==> src/rtl/pong_ball_sequencer.sv <==
// Per-frame ball/score sequencer: serve, play, point-pause and game-over phases.
// Optional AUTO_SERVE_EN: serve automatically after SERVE_FRAMES idle frames.
//   state  | meaning
//   SERVE  | ball centred, waiting for a serve
//   PLAY   | ball moving, collisions evaluated each frame
//   POINT  | ball frozen for PAUSE_FRAMES after a score
//   OVER   | a player reached WIN_SCORE, waiting for serveButton
module pong_ball_sequencer #(
  parameter int SCREEN_W     = 640,
  parameter int SCREEN_H     = 480,
  parameter int BALL_W       = 16,
  parameter int BALL_H       = 16,
  parameter int INIT_X_SPEED = 4,
  parameter int INIT_Y_SPEED = 2,
  parameter int MAX_X_SPEED  = 12,
  parameter int PAUSE_FRAMES = 30,
  parameter int SERVE_FRAMES = 60,
  parameter int WIN_SCORE    = 7
) (
  input  logic        pixelClock,
  input  logic        reset,
  input  logic        vSyncStart,
  input  logic        collisionBallScreenLeft,
  input  logic        collisionBallScreenRight,
  input  logic        collisionBallScreenTop,
  input  logic        collisionBallScreenBottom,
  input  logic        collisionBallPlayerPaddle,
  input  logic        collisionBallComputerPaddle,
  input  logic        serveButton,
  output logic [15:0] ballX,
  output logic [15:0] ballY,
  output logic [7:0]  ballXSpeed,
  output logic [7:0]  ballYSpeed,
  output logic [3:0]  playerScore,
  output logic [3:0]  computerScore,
  output logic [1:0]  gameState,
  output logic        gameOver
);

  typedef enum logic [1:0] {
    ST_SERVE = 2'd0,
    ST_PLAY  = 2'd1,
    ST_POINT = 2'd2,
    ST_OVER  = 2'd3
  } state_t;

`ifdef AUTO_SERVE_EN
  localparam bit AUTO_SERVE = 1'b1;
`else
  localparam bit AUTO_SERVE = 1'b0;
`endif

  localparam logic [15:0] X_CENTRE  = 16'((SCREEN_W - BALL_W) / 2);
  localparam logic [15:0] Y_CENTRE  = 16'((SCREEN_H - BALL_H) / 2);
  localparam logic [16:0] X_MAX     = 17'(SCREEN_W - BALL_W);
  localparam logic [16:0] Y_MAX     = 17'(SCREEN_H - BALL_H);
  localparam logic [15:0] X_MAX16   = 16'(SCREEN_W - BALL_W);
  localparam logic [15:0] Y_MAX16   = 16'(SCREEN_H - BALL_H);
  localparam logic [7:0]  INIT_XS   = 8'(INIT_X_SPEED);
  localparam logic [7:0]  INIT_YS   = 8'(INIT_Y_SPEED);
  localparam logic [7:0]  MAX_XS    = 8'(MAX_X_SPEED);
  localparam logic [6:0]  PAUSE_CNT = 7'(PAUSE_FRAMES);
  localparam logic [6:0]  SERVE_CNT = 7'(SERVE_FRAMES);
  localparam logic [3:0]  WIN       = 4'(WIN_SCORE);

  state_t      r_state;
  logic [15:0] r_ball_x;
  logic [15:0] r_ball_y;
  logic [7:0]  r_x_speed;
  logic [7:0]  r_y_speed;
  logic [3:0]  r_player_score;
  logic [3:0]  r_computer_score;
  logic        r_x_dir_right;
  logic        r_y_dir_down;
  logic        r_serve_right;
  logic        r_serve_req;
  logic        r_eval;
  logic        r_move;
  logic [6:0]  r_frame_cnt;

  logic [16:0] w_x_ext, w_xs_ext, w_x_sum;
  logic [16:0] w_y_ext, w_ys_ext, w_y_sum;
  logic [15:0] w_x_next, w_y_next;
  logic [7:0]  w_xs_inc;
  logic [3:0]  w_ps_inc, w_cs_inc;
  logic [6:0]  w_cnt_inc;
  logic        w_auto_fire;

  // 17-bit intermediates so neither the add nor the subtract can wrap.
  assign w_x_ext  = {1'b0, r_ball_x};
  assign w_xs_ext = {9'd0, r_x_speed};
  assign w_x_sum  = w_x_ext + w_xs_ext;
  assign w_y_ext  = {1'b0, r_ball_y};
  assign w_ys_ext = {9'd0, r_y_speed};
  assign w_y_sum  = w_y_ext + w_ys_ext;

  assign w_x_next = r_x_dir_right ? ((w_x_sum > X_MAX) ? X_MAX16 : w_x_sum[15:0])
                                  : ((w_x_ext < w_xs_ext) ? 16'd0 : r_ball_x - {8'd0, r_x_speed});
  assign w_y_next = r_y_dir_down  ? ((w_y_sum > Y_MAX) ? Y_MAX16 : w_y_sum[15:0])
                                  : ((w_y_ext < w_ys_ext) ? 16'd0 : r_ball_y - {8'd0, r_y_speed});

  assign w_xs_inc    = (r_x_speed >= MAX_XS) ? MAX_XS : r_x_speed + 8'd1;
  assign w_ps_inc    = r_player_score + 4'd1;
  assign w_cs_inc    = r_computer_score + 4'd1;
  assign w_cnt_inc   = r_frame_cnt + 7'd1;
  assign w_auto_fire = AUTO_SERVE && (w_cnt_inc == SERVE_CNT);

  always_ff @(posedge pixelClock) begin
    if (reset) begin
      r_state          <= ST_SERVE;
      r_ball_x         <= X_CENTRE;
      r_ball_y         <= Y_CENTRE;
      r_x_speed        <= INIT_XS;
      r_y_speed        <= INIT_YS;
      r_player_score   <= 4'd0;
      r_computer_score <= 4'd0;
      r_x_dir_right    <= 1'b0;
      r_y_dir_down     <= 1'b1;
      r_serve_right    <= 1'b0;
      r_serve_req      <= 1'b0;
      r_eval           <= 1'b0;
      r_move           <= 1'b0;
      r_frame_cnt      <= 7'd0;
    end else begin
      r_eval <= vSyncStart && !r_eval && !r_move;
      r_move <= r_eval;

      if (r_state == ST_SERVE && serveButton)
        r_serve_req <= 1'b1;

      if (r_eval) begin
        case (r_state)
          ST_SERVE: begin
            if (r_serve_req || serveButton || w_auto_fire) begin
              r_x_dir_right <= r_serve_right;
              r_x_speed     <= INIT_XS;
              r_serve_req   <= 1'b0;
              r_frame_cnt   <= 7'd0;
              r_state       <= ST_PLAY;
            end else if (AUTO_SERVE) begin
              r_frame_cnt <= w_cnt_inc;
            end
          end
          ST_PLAY: begin
            // A paddle only counts when the ball is heading toward it.
            if (collisionBallPlayerPaddle && !r_x_dir_right) begin
              r_x_dir_right <= 1'b1;
              r_x_speed     <= w_xs_inc;
            end else if (collisionBallComputerPaddle && r_x_dir_right) begin
              r_x_dir_right <= 1'b0;
              r_x_speed     <= w_xs_inc;
            end else if (collisionBallScreenLeft) begin
              r_computer_score <= w_cs_inc;
              r_serve_right    <= 1'b0;
              r_state          <= (w_cs_inc == WIN) ? ST_OVER : ST_POINT;
            end else if (collisionBallScreenRight) begin
              r_player_score <= w_ps_inc;
              r_serve_right  <= 1'b1;
              r_state        <= (w_ps_inc == WIN) ? ST_OVER : ST_POINT;
            end
            if (collisionBallScreenTop)
              r_y_dir_down <= 1'b1;
            if (collisionBallScreenBottom)
              r_y_dir_down <= 1'b0;
          end
          ST_POINT: begin
            if (w_cnt_inc == PAUSE_CNT) begin
              r_ball_x    <= X_CENTRE;
              r_ball_y    <= Y_CENTRE;
              r_x_speed   <= INIT_XS;
              r_frame_cnt <= 7'd0;
              r_state     <= ST_SERVE;
            end else begin
              r_frame_cnt <= w_cnt_inc;
            end
          end
          default: ;
        endcase
      end

      if (r_state == ST_OVER && serveButton) begin
        r_player_score   <= 4'd0;
        r_computer_score <= 4'd0;
        r_ball_x         <= X_CENTRE;
        r_ball_y         <= Y_CENTRE;
        r_serve_right    <= 1'b0;
        r_serve_req      <= 1'b0;
        r_frame_cnt      <= 7'd0;
        r_state          <= ST_SERVE;
      end

      if (r_move && r_state == ST_PLAY) begin
        r_ball_x <= w_x_next;
        r_ball_y <= w_y_next;
      end
    end
  end

  assign ballX         = r_ball_x;
  assign ballY         = r_ball_y;
  assign ballXSpeed    = r_x_speed;
  assign ballYSpeed    = r_y_speed;
  assign playerScore   = r_player_score;
  assign computerScore = r_computer_score;
  assign gameState     = r_state;
  assign gameOver      = (r_state == ST_OVER);

endmodule
==> config.mk <==
export PLATFORM = ihp-sg13g2
export DESIGN_NAME = pong_ball_sequencer
export DESIGN_NICKNAME = d
export VERILOG_FILES = /design/src/rtl/pong_ball_sequencer.sv
export SDC_FILE = /design/constraint.sdc
export NUM_CORES = 1
export LEC_CHECK = 0
export BUFFER_PORTS_ARGS = -buffer_cell sg13g2_buf_2
export CAP_MARGIN = 10
export CORE_MARGIN = 25
export CORE_UTILIZATION = 30
export CTS_BUF_LIST = sg13g2_buf_4 sg13g2_buf_8 sg13g2_buf_16
export CTS_CLUSTER_SIZE = 8
export DETAILED_ROUTE_END_ITERATION = 16
export GPL_TIMING_DRIVEN = 0
export PLACE_DENSITY = 0.45
export RECOVER_POWER = 50
export SYNTH_ARGS = -nofsm -noshare
export SYNTH_HDL_FRONTEND = slang
export SYNTH_SLANG_ARGS = --single-unit
==> constraint.sdc <==
create_clock -name pixelClock -period 1.88 [get_ports pixelClock]
set_clock_uncertainty 0.15 [all_clocks]
set_input_delay 0.376 -clock pixelClock [delete_from_list [all_inputs] [get_ports pixelClock]]
set_output_delay 0.376 -clock pixelClock [all_outputs]
set_load 0.005 [all_outputs]
==> Word level (Yosys, flattened, before mapping) <==
Index checks and enable logic that the tools add are counted.
{ "op_classes": {"n_mux": 46, "bitwise_logic": 3, "order_cmp": 5, "addsub": 8, "n_reduce_logical": 30, "n_eq_ne": 12} }
{ "ops": {"columns": ["cell", "count"], "rows": [
  ["16-bit 2-to-1 mux", 16],
  ["8-bit 2-to-1 mux", 5],
  ["8-bit case mux with 3 select lines", 1],
  ["16-bit by 2-bit adder with 17-bit output, second input constant", 1],
  ["16-bit by 8-bit adder with 17-bit output", 1],
  ["17-bit by 10-bit > comparator with 1-bit output, second input constant", 1],
  ["17-bit by 9-bit > comparator with 1-bit output, second input constant", 1],
  ["16-bit by 2-bit less-than comparator with 1-bit output, second input constant", 1],
  ["16-bit by 8-bit less-than comparator with 1-bit output", 1],
  ["16-bit by 2-bit subtractor with 16-bit output, second input constant", 1],
  ["16-bit by 8-bit subtractor with 16-bit output", 1],
  ["5-bit AND reduction", 3],
  ["7-bit 2-to-1 mux", 2],
  ["7-bit case mux with 2 select lines", 1],
  ["1-bit 2-to-1 mux", 13],
  ["2-bit 2-to-1 mux", 6],
  ["3-bit nonzero test", 4],
  ["3-bit AND reduction", 3],
  ["4-bit by 1-bit adder with 4-bit output, second input constant", 2],
  ["8-bit by 1-bit adder with 8-bit output, second input constant", 1],
  ["4-bit by 3-bit equality test with 1-bit output, second input constant", 2],
  ["8-bit by 4-bit greater-or-equal comparator with 1-bit output, second input constant", 1],
  ["2-bit nonzero test", 4],
  ["7-bit by 1-bit adder with 7-bit output, second input constant", 1],
  ["17 further kinds", 31]
]} }
{ "totals": {"input_bits": 10, "out_inout_bits": 59, "word_cells": 117, "register_bits": 63} }

==> Longest topological paths before layout <==
Gate-level depths: netlist of the first run.
{ "logic_depth": {"word_depth": 8, "depth_mapped": 10, "mapped_depth_nobuf": 8} }

==> Worst setup path after synthesis of the first run <==
Ideal clock, no wire load.
{ "synth_path": {"path_kind": "register to register", "from": "register r_x_speed[0] (netlist: ballXSpeed[0])", "to": "register r_ball_x[0] (netlist: ballX[0])", "t_arrival_ns": 1.281, "setup_slack_ns": 0.330, "setup_ns": 0.119, "n_path_buf": 2, "required_time_ns": 1.611, "path_stages_with_launch": 11, "cell_sequence": "dfrbpq_1 buf_16 a22oi_1 o21ai_1 a21oi_1 o21ai_1 nand4_1 a22oi_1 buf_2 a221oi_1 a21o_1"} }
{ "synth_between": {"elab_chain_len": 5, "elab_cells_between_ends": 8, "cone_classes": "2 x add/sub; 2 x order compare; 4 x mux"} }
{ "synth_rtl": {"columns": ["element", "line_no", "source"], "rows": [
  ["start, declared", "69", "logic [7:0] r_x_speed;"],
  ["start signal, assigned", "148", "r_x_speed <= w_xs_inc;"],
  ["start signal, assigned", "151", "r_x_speed <= w_xs_inc;"],
  ["16-bit by 8-bit adder with 17-bit output", "92", "assign w_x_sum = w_x_ext + w_xs_ext;"],
  ["17-bit by 10-bit > comparator with 1-bit output", "97", "assign w_x_next = r_x_dir_right ? ((w_x_sum > X_MAX) ? X_MAX16 : w_x_sum[15:0])"],
  ["16-bit 2-to-1 mux", "97", null],
  ["16-bit 2-to-1 mux (*)", "97", null],
  ["16-bit 2-to-1 mux (*)", "192", "if (r_move && r_state == ST_PLAY) begin"],
  ["end signal, assigned", "193", "r_ball_x <= w_x_next;"],
  ["end, declared", "67", "logic [15:0] r_ball_x;"]
]} }
Mark *: on every way between the ends. The rest lies on a longest branch, timed or not.
A chain may end at the register's enable or synchronous reset.

==> Final worst setup path of the first run <==
{ "layout_path": {"from": "register r_ball_x[10] (netlist: ballX[10])", "to": "register r_ball_x[2] (netlist: ballX[2])"} }
{ "layout_between": {"elab_chain_len": 5, "elab_cells_between_ends": 7, "cone_classes": "1 x add/sub; 2 x order compare; 4 x mux"} }
{ "layout_rtl": {"columns": ["element", "line_no"], "rows": [
  ["16-bit by 8-bit adder with 17-bit output", "92"],
  ["17-bit by 10-bit > comparator with 1-bit output", "97"],
  ["16-bit 2-to-1 mux", "97"],
  ["16-bit 2-to-1 mux (*)", "97"],
  ["16-bit 2-to-1 mux (*)", "192"]
]} }
Marks and branches as above.

==> results of run 1 <==
==> metrics by stage <==
step / TNS, ns / hold WS [ns]
2_1_floorplan: 0 / 0.112
3_3_place_gp: 0 / 0.139
3_5_place_dp: -3.01 / 0.139
4_1_cts: 0 / 0.0977
5_1_grt: -0.0353 / 0.101
6_report: 0 / 0.103
==> cell families (layout without fill, tap and decap cells) <==
group | Yosys count | count (layout) | share of synthesized area, %
mux | 4 | 4 | 0.984
xor+xnor | 28 | 28 | 5.51
buf+inv | 75 | 177 | 8.46
compound gates | 140 | 140 | 19.1
simple gates | 227 | 227 | 27.3
flops | 58 | 58 | 38.5
other cells | 2 | 71 | 0.197
==> synth_stat cells (4+ instances only) <==
master,number
a221oi_1,8
nand3b_1,5
mux2_1,4
nor2b_1,9
a21o_1,16
buf_1,35
buf_2,11
and2_1,16
and4_1,4
nand3_1,15
or2_1,13
o21ai_1,42
xor2_1,18
inv_1,23
or3_1,4
nand4_1,9
a21oi_1,57
xnor2_1,10
nand2b_1,15
nor3_1,20
nor4_1,7
nor2_1,62
nand2_1,37
a22oi_1,16
dfrbpq_1,58
==> cell type report <==
class                           count  area share [%]
Inverter                           23            1.34
Multi-Input combinational cell    399            42.0
Sequential cell                    58            30.4
Timing Repair Buffer               79            6.97
Clock inverter                      6           0.349
Tie cell                           71            5.51
Clock buffer                       17            8.01
Buffer                             52            5.43
==> flip-flops by register name, summed over array words and instances (netlist names), 2 cells and up <==
register,cells
ballX,16
playerScore,4
gameState,2
r_frame_cnt,7
ballXSpeed,4
computerScore,4
ballY,15
==> metal layers <==
layer | global-route usage, % | vias up | part of all wire (%)
Metal1 | - | 2137 | -
Metal2 | 13.6 | 1851 | 51
Metal3 | 9.37 | 74 | 46
Metal4 | 0.146 | 2 | 2.7
Metal5 | 0 | - | 0.16
==> where the power goes <==
group          internal (W)  total [W]  switching [W]
Clock               0.00128    0.00177       0.000491
Sequential          0.00165    0.00166     0.00000478
Combinational     0.0000409   0.000126      0.0000852
==> repair_timing <==
action,in CTS,in global routing
endpoints found under the setup margin,22,32
hold buffers,0,0
pin swaps,1,5
resized for setup,10,13
setup buffers,5,3
==> worst min-delay path, cell delays in order <==
cell and delay [ns]:
buf_2 0.06, inv_1 0.04, nor4_1 0.04
==> how the worst min path moves through the flow <==
stage | startpoint | end | slack [ns] | depth (start not counted)
after floorplan | r_move | r_eval | 0.11 | 1
after global placement | r_serve_right | r_serve_right | 0.14 | 2
after detailed placement | r_serve_right | r_serve_right | 0.14 | 2
after CTS | vSyncStart | r_eval | 0.1 | 3
after global routing | vSyncStart | r_eval | 0.10 | 3
final | vSyncStart | r_eval | 0.10 | 3
==> summary.md, run 1 <==
| Metric | Value |
|---|---|
| H-tree Lvls | `4` |
| Power density over cell area | `380 nW/um2` |
| Crit share post-route | `95.1%` |
| Ys Warns | `1` |
| Mean Syn Cell Area | `13.8 um2` |
| Placed instance count | `674` |
| Placed cell areas | `8490 um2` |
| Most common flop cell mapped by yosys | `dfrbpq_1` |
| Peak supply drop | `11.5 mV` |
| Clk pin slew, worst setup/hold paths | `0.03 ns` |
| Worst Path Buf+Inv | `1` |
| Yosys top cell area share | `38.5%` |
| Worst-Margin Slew | `0.285 ns` |
| Area of the multi-input gates | `3930 um2` |
| Rows | `41` |
| Total GRT Usage | `5.66%` |
| Crit. End Element | `register` |
| Clock tree from TritonCTS | `built` |
| Root Driver | `buf_8` |
| Dpl ws | `-0.276 ns` |
| Initial Util | `30.5%` |
| Final core utilization | `38.7%` |
| Final setup vio count | `0` |
| CTS max path bufs | `2` |
| Largest net degree at the start of global routing | `17` |
| Critical Path Stages | `9` |
| CP arrival | `1.80 ns` |
| Worst setup path start | `ballX[10]` |
| Die X | `207 um` |
| Fill cells | `1589` |
| DIE HEIGHT | `207 um` |
| Wire length on Metal3 | `8110 um` |
| Outcome | `complete, but fails checks` |
| Startpoint types | `register` |
| Die ar. | `42800 um2` |
| Number of buffers inserted by port buffering | `54` |
| DR DRC count | `0` |
| Most frequent cells in the layout | `81 x buf_1, 60 x nor2_1, 59 x tiehi` |
| CP max stage cell | `dfrbpq_1` |
| Synthesis-stage register bit count | `58` |
| Wl on Metal2 | `9120 um` |
| Routability cong. | `0.505` |
| CP max FO | `6` |
| Top Ports | `69` |
| First-pass DRT Iterations | `4` |
| Core area | `24200 um2` |
| Tapcells | `0` |
| Final cell count without fillers | `705` |
| Final Hold Viols | `0` |
| Register area | `2840 um2` |
| Detailed Place HPWL | `14000 um` |
| Total Power | `0.00355 W` |
| Number of global-route vias before repair | `3999` |
| RSZ-0062 raised after global routing | `true` |
| Cells on worst reg2reg path | `9` |
| Max Slew Vio Count | `0` |
| Clk sink count | `58` |
| Routed WL per cell | `25.2 um` |
| Crit-path leading delay family | `simple AND/OR/NAND/NOR gates` |
| Antenna fix cells | `0` |
| Mapped Cells | `534` |
| Critical path class | `register to register` |
| Global route overflow | `0` |
| Worst Hold Class | `input pin to register` |
| Reg2Reg Setup Slack | `0.09 ns` |
| Max-fanout violation count | `1` |
| CTS Buf Count | `17` |
| Clock Latency Late Sink | `0.30 ns` |
| Failing checks | `fanout limit` |
| Initial antenna violation count | `0` |
| Max Fclk | `560 MHz` |
| Via Count | `4064` |
| DRT iter0 DRCs | `296` |
| Reg2reg start | `ballX[10]` |
| Fin area | `9350 um2` |
| Worst setup path end | `ballX[2]` |
| Synthesized cell area | `7380 um2` |
| MaxCap Viol Count | `0` |
| Global-route wire length before repair | `26900 um` |
| RR Endpoint | `ballX[2]` |
| Unique masters post-synth | `37` |
| Minimum clock period | `1.79 ns` |
| Slew Limit Headroom | `88.6%` |
| Area grow syn2layout | `26.8%` |
| Remaining antenna violation count | `0` |
| Final nets | `711` |
| Worst setup margin | `0.0929 ns` |
| Critical Path RT | `1.89 ns` |
| Register area share after synthesis | `38.5%` |
| Crit path largest cell delay | `0.23 ns` |
| Metal4 Routed Length | `476 um` |
| Vias per cell | `5.76` |
| Commonest non-fill, non-tap cell in the layout | `buf_1` |
| Critical Path, Cell by Cell | `nor4_2 > nand2_1 > or2_1 > buf_1 > nor3_2 > a21oi_2 > a21o_1 > a22oi_1 > a21oi_1` |
| Leakage | `965 nW` |
| Synth area leaders | `dfrbpq_1 39%, a21oi_1 7.0%, nor2_1 6.1%, o21ai_1 5.2%, nand2_1 3.6%` |
| Drt total wl | `17700 um` |
| Share of cells above drive strength 1 | `11.8%` |
| Yosys top cell by area | `dfrbpq_1` |
No activity file was read; power rests on OpenSTA's default activity.
==> run 2: changes to the inputs <==
Settings changed: SETUP_SLACK_MARGIN from default to 0.4.
==> run 2 against run 1 <==
  * The flow still finishes with violations (fanout limit)
  * First-iteration DRC count grew 6.8%
  * Maximum frequency shrank 0.30%
  * Sequential power is essentially flat
  * Power grew 2.4%
  * Sequential share of layout area shrank 4.6 points
  * Clock power grew 3%
  * Wire length grew 12%
  * Critical endpoint unchanged
==> summary.md, run 2 (synthesis results as in run 1) <==
| Metric | Value |
|---|---|
| Clock network fraction of total power | `50.0%` |
| Commonest non-fill, non-tap cell in the layout | `buf_1` |
| Logic pwr share | `4.5%` |
| Peak supply drop | `8.50 mV` |
| Antenna fix cells | `0` |
| Critical Path RT | `1.89 ns` |
| Root Driver | `buf_8` |
| Slew Limit Headroom | `89.2%` |
| Global-route wire length before repair | `30000 um` |
| Startpoint types | `register` |
| Max Fclk | `558 MHz` |
| Number of buffers inserted by port buffering | `54` |
| Detailed Place HPWL | `14100 um` |
| Power density over cell area | `330 nW/um2` |
| RSZ-0062 raised after global routing | `true` |
| CTS max path bufs | `2` |
| MaxCap Viol Count | `0` |
| Initial Util | `30.5%` |
| CP max stage cell | `dfrbpq_2` |
| Share of cells above drive strength 1 | `19.2%` |
| Clk pin slew, worst setup/hold paths | `0.03 ns` |
| Via Count | `4567` |
| Dpl ws | `-0.278 ns` |
| Die ar. | `42800 um2` |
| Design internal power | `0.00302 W` |
| Crit share post-route | `95.3%` |
| DR DRC count | `0` |
| Tapcells | `0` |
| Critical Path, Cell by Cell | `buf_16 > buf_16 > a22oi_1 > buf_1 > buf_2 > buf_2 > buf_1 > buf_1 > buf_1 > buf_1 > buf_1 > buf_1 > nor2_1 > xor2_1 > or3_1 > a21oi_2` |
| Drt total wl | `19900 um` |
| Crit-path leading delay family | `buffers and inverters` |
| Final nets | `827` |
| Initial antenna violation count | `0` |
| Routed WL per cell | `23.9 um` |
| CTS Buf Count | `17` |
| Seq pwr share | `45.5%` |
| DIE HEIGHT | `207 um` |
| Most frequent cells in the layout | `173 x buf_1, 59 x tiehi, 53 x dfrbpq_1` |
| First-pass DRT Iterations | `4` |
| Final Hold Viols | `0` |
| # hold bufs at CTS | `0` |
| Global route overflow | `0` |
| Number of global-route vias before repair | `4577` |
| DRT iter0 DRCs | `316` |
| Area grow syn2layout | `49.5%` |
| Worst Hold Class | `input pin to register` |
| Max Slew Vio Count | `0` |
| CP arrival | `1.81 ns` |
| Placed instance count | `674` |
| Core area | `24200 um2` |
| Worst setup margin | `0.0876 ns` |
| CP max FO | `2` |
| Largest register FFs | `16` |
| Net Sw Frac | `17.1%` |
| Outcome | `complete, but fails checks` |
| Top Ports | `69` |
| Routability cong. | `0.510` |
| Leakage | `883 nW` |
| P_sw | `0.000623 W` |
| Max-fanout violation count | `1` |
| Final setup vio count | `0` |
| Minimum clock period | `1.79 ns` |
| Clk sink count | `58` |
| Clock Latency Late Sink | `0.30 ns` |
| Worst-Margin Slew | `0.272 ns` |
| Most frequent CP cell | `buf_1` |
| H-tree Lvls | `4` |
| Fill cells | `1525` |
| Final cell count without fillers | `830` |
| Die X | `207 um` |
| Crit. End Element | `register` |
| Worst Path Buf+Inv | `11` |
| Critical path class | `register to register` |
| Rows | `41` |
| Crit path largest cell delay | `0.20 ns` |
| Remaining antenna violation count | `0` |
| Failing checks | `fanout limit` |
| Largest net degree at the start of global routing | `17` |
| Clock tree from TritonCTS | `built` |
| Total GRT Usage | `6.20%` |
| Vias per cell | `5.50` |
## run 2: metal layers
metal / GRT usage (%) / up-vias / routed length, um
Metal1: - / 2379 / -
Metal2: 15.2 / 2063 / 10500
Metal3: 9.94 / 125 / 8650
Metal4: 0.250 / 0 / 747
Metal5: 0 / - / 0
## run 2: power groups by stage
stage | Combinational [W] | Clock [W] | Sequential [W]
2_1_floorplan | 0.0000795 | 0 | 0.00167
3_3_place_gp | 0.000115 | 0 | 0.00167
3_5_place_dp | 0.000120 | 0 | 0.00167
4_1_cts | 0.000145 | 0.00186 | 0.00166
5_1_grt | 0.000183 | 0.00192 | 0.00166
6_report | 0.000164 | 0.00182 | 0.00166
## run 2: area by class of cell
type	instances	area [um2]	share of cell area, %
plain buffers	52	655	5.94
clock buffers	17	749	6.79
clock inverters	15	81.6	0.740
inverters	23	132	1.20
multi-input cells	399	4160	37.7
flip-flops and latches	58	2850	25.8
tie cells	71	515	4.67
repair buffers	195	1890	17.1
## run 2: worst paths after layout
check / from / slack [ns] / cells after the start / endpoint
hold / removal: vSyncStart / 0.1 / 3 / r_eval
setup / recovery: ballXSpeed[0] / 0.09 / 16 / ballX[2]
hold reg to reg: ballX[15] / 0.14 / 2 / ballX[15]
setup reg to reg: ballXSpeed[0] / 0.09 / 16 / ballX[2]
## run 2: stage by stage
stage	hold WS, ns	total power [W]	setup TNS [ns]	utilization, %	area, um2
floorplan	0.112	0.00175	0	-	7890
global placement	0.137	0.00178	0	34.6	8380
detailed placement	0.134	0.00179	-2.15	35.2	8500
CTS	0.0863	0.00366	0	43.5	10500
global route	0.0926	0.00375	0	45.6	11000
finish	0.0984	0.00364	0	45.6	11000
## run 2: timing repair
action	4_1_cts	5_1_grt
setup endpoints to repair	51	44
hold endpoints to repair	0	0
gates resized for setup	96	54
gates cloned	0	0
setup buffers	86	38
pin swaps	61	68
## run 2: worst register-to-register path, stage by stage (launching register included)
cell and delay, ns:
dfrbpq_2 0.20, buf_16 0.08, buf_16 0.07, a22oi_1 0.11, buf_1 0.10, buf_2 0.08
buf_2 0.08, buf_1 0.07, buf_1 0.07, buf_1 0.07, buf_1 0.07, buf_1 0.07
buf_1 0.06, nor2_1 0.04, xor2_1 0.10, or3_1 0.15, a21oi_2 0.08
==> run 3: changes to the inputs <==
Settings changed: ABC_AREA from default to 1, CTS_BUF_LIST sg13g2_buf_4 sg13g2_buf_8 sg13g2_buf_16 to sg13g2_buf_8.
==> run 3 against run 2 <==
  * The flow still finishes with violations (fanout limit)
  * Die area down 1.5%
  * Count of clock-buffer cells in the layout unchanged
  * Cell area shrank 2.8%
  * Via count down 0.50%
  * Utilization rose by 0.23 points
  * Critical path depth is 2 higher
  * Register-to-register slack got worse by 0.07 ns
  * Flip-flop and latch count unchanged
  * Worst setup slack got worse by 0.069 ns
  * Final cell count is 8.2% higher
  * Combinational power up 17%
  * Sequential share of layout area increased by 0.89 points
  * Largest power group is now sequential cells
  * Highest routed layer unchanged
==> summary.md, run 3 <==
| Metric | Value |
|---|---|
| Share of cells above drive strength 1 | `25.7%` |
| Initial Util | `30.9%` |
| Worst setup path start | `ballXSpeed[0]` |
| Largest net degree at the start of global routing | `17` |
| Via Count | `4544` |
| Xor and xnor area share after synthesis | `4.22%` |
| Fin Setup TNS | `0 ns` |
| Simple-gate share of the synthesized area | `35.4%` |
| Number of buffers inserted by port buffering | `54` |
| Synth area leaders | `dfrbpq_1 39%, nand2_1 12%, a21oi_1 6.4%, nor2_1 6.3%, inv_1 4.7%` |
| Clk pin slew, worst setup/hold paths | `0.03 ns` |
| Net Sw Frac | `18.5%` |
| Startpoint types | `register` |
| Final Hold Viols | `0` |
| Dpl ws | `-0.313 ns` |
| Remaining antenna violation count | `0` |
| Outcome | `complete, but fails checks` |
| Root Driver | `buf_8` |
| MaxCap Viol Count | `0` |
| P_sw | `0.000547 W` |
| Top Ports | `69` |
| Hold path depth | `1` |
| Worst setup margin | `0.0189 ns` |
| Register area share after synthesis | `39.3%` |
| Synthesis-stage register bit count | `58` |
| Routability cong. | `0.494` |
| Rows | `40` |
| Detailed Place HPWL | `13900 um` |
| Failing checks | `fanout limit` |
| Most common flop cell mapped by yosys | `dfrbpq_1` |
| Crit share post-route | `99.0%` |
| Reg2Reg Setup Slack | `0.02 ns` |
| Cells on worst reg2reg path | `18` |
| Yosys top cell by area | `dfrbpq_1` |
| Die ar. | `42100 um2` |
| Drt total wl | `19900 um` |
| Hold path start | `r_move` |
| Placed cell areas | `8390 um2` |
| Worst-Margin Slew | `0.349 ns` |
| Global-route wire length before repair | `29900 um` |
| Peak supply drop | `33.7 mV` |
| Most frequent CP cell | `nand2_2` |
| Unique masters post-synth | `33` |
| Mapped Cells | `577` |
| Hold_ws | `0.119 ns` |
| Top cells by count, synth | `116 x nand2_1, 63 x nor2_1, 62 x inv_1, 58 x dfrbpq_1, 51 x a21oi_1` |
| Crit. End Element | `register` |
| Clk sink count | `58` |
| Leakage | `834 nW` |
| Worst Hold Class | `register to register` |
| Slew Limit Headroom | `86.1%` |
| Crit-path leading delay family | `simple AND/OR/NAND/NOR gates` |
| Seq pwr share | `56.2%` |
| Final core utilization | `45.9%` |
| Max Slew Vio Count | `0` |
| DIE HEIGHT | `205 um` |
| Worst Path Buf+Inv | `5` |
| Critical Path, Cell by Cell | `buf_8 > nand2_2 > o21ai_1 > buf_1 > nand2_2 > nand2_2 > nand2_2 > nand2_2 > buf_1 > nand4_1 > buf_1 > nand2_2 > nand3_1 > nand2b_2 > buf_1 > nand4_1 > nor2b_1 > nor2_1` |
| Yosys top cell area share | `39.3%` |
| Mean Syn Cell Area | `12.5 um2` |
| CP max stage cell | `dfrbpq_2` |
| Most frequent cells in the layout | `175 x buf_1, 86 x nand2_1, 64 x inv_1` |
| Vias per cell | `5.06` |
| Number of global-route vias before repair | `4512` |
| Ys Warns | `1` |
| CTS max path bufs | `2` |
| Post-synthesis compound-gate area fraction | `11.2%` |
| Die X | `205 um` |
| Synthesized cell area | `7230 um2` |
| Clock Latency Late Sink | `0.23 ns` |
| Most common cell in the netlist | `nand2_1` |
| H-tree Lvls | `4` |
| Routed WL per cell | `22.1 um` |
| Final nets | `895` |
| First-pass DRT Iterations | `4` |
| Area grow syn2layout | `48.2%` |
| Clock network fraction of total power | `37.3%` |
| CP max FO | `6` |
| Critical Path RT | `1.84 ns` |
| Design internal power | `0.00241 W` |
| Global route overflow | `0` |
| Core area | `23400 um2` |
| DR DRC count | `0` |
| Reg2reg start | `ballXSpeed[0]` |
| Minimum clock period | `1.86 ns` |
| RR Endpoint | `ballX[2]` |
| Mux cell area share after synthesis | `0%` |
| Crit path largest cell delay | `0.19 ns` |
| Total GRT Usage | `6.30%` |
| Final setup vio count | `0` |
| Tapcells | `0` |
| Max-fanout violation count | `1` |
| Power density over cell area | `276 nW/um2` |
| Logic pwr share | `6.5%` |
| Max Fclk | `537 MHz` |
| Fin area | `10700 um2` |
| Clock tree from TritonCTS | `built` |
| Antenna fix cells | `0` |
| CP arrival | `1.82 ns` |
| CTS Buf Count | `17` |
| Initial antenna violation count | `0` |
| DRT iter0 DRCs | `266` |
| Critical path class | `register to register` |
| Commonest non-fill, non-tap cell in the layout | `buf_1` |
| Largest register FFs | `16` |
| Main combinational cell family by area after synthesis | `simple AND/OR/NAND/NOR gates` |
| Hold EP | `r_eval` |
| RSZ-0062 raised after global routing | `true` |
-- run 3: cell count changes after synthesis, moves of 13 or more --
cell	delta
nand3_1	+18
nand2_1	+79
o21ai_1	-14
nand2_2	+13
a21o_1	-16
a22oi_1	-13
inv_1	+39
-- run 3: cell type report --
cell class,count,area [um2]
Buffer,36,435
Clock buffer,17,401
Clock inverter,15,81.6
Fill cell,1550,12700
Inverter,65,397
Multi-Input combinational cell,416,4040
Sequential cell,58,2860
Tie cell,71,515
Timing Repair Buffer,220,1990
-- run 3: kinds of logic (layout without fill, tap and decap cells) --
kind of cell           after synthesis  after routing
AND/OR/NAND/NOR                    309            309
other                                2             71
flip-flops                          58             58
buffers and inverters              101            353
XOR/XNOR                            21             21
AO/OA/AOI/OAI                       86             86
-- run 3: how the worst max path moves through the flow --
stage                end  cells after the start  slack [ns]
2_1_floorplan  ballX[14]                     14        0.20
3_3_place_gp   ballX[14]                     13       -0.14
3_5_place_dp    ballX[2]                     11       -0.31
4_1_cts         ballX[8]                     15        0.10
5_1_grt         ballX[3]                     19       -0.09
6_report        ballX[2]                     18        0.02
-- run 3: power by group through the flow --
stage | sequential (W) | clock, W | combinational, W
finish | 0.00167 | 0.00111 | 0.000192
global route | 0.00167 | 0.00120 | 0.000216
CTS | 0.00167 | 0.00114 | 0.000167
detailed placement | 0.00168 | 0 | 0.000139
global placement | 0.00168 | 0 | 0.000132
floorplan | 0.00168 | 0 | 0.0000916
-- run 3: routing by layer --
metal | part of all wire, % | GRT usage, % | wire length (um) | vias up
Metal1 | - | - | - | 2456
Metal2 | 56 | 16.4 | 11100 | 2004
Metal3 | 41 | 9.60 | 8230 | 84
Metal4 | 2.8 | 0 | 552 | 0
Metal5 | 0 | 0 | 0 | -
-- run 3: worst register-to-register path, delay by kind of cell (launching register included) --
family          cells  stage delay (ns)
flops               1             0.19
buf+inv             5             0.45
compound gates      1             0.10
simple gates       12             0.84
-- run 3: repair_timing --
item / 4_1_cts / 5_1_grt
endpoints found under the setup margin: 48 / 47
hold buffers: 0 / 0
pin swaps: 36 / 36
setup buffers: 119 / 34
gates cloned: 0 / 0
gates resized for setup: 83 / 73
hold endpoints to repair: 0 / 0
-- run 3: per-stage QoR --
stage,std cells,power [W]
4_1_cts,864,0.00297
3_3_place_gp,700,0.00181
3_5_place_dp,713,0.00182
6_report,898,0.00296
2_1_floorplan,646,0.00177
5_1_grt,898,0.00308
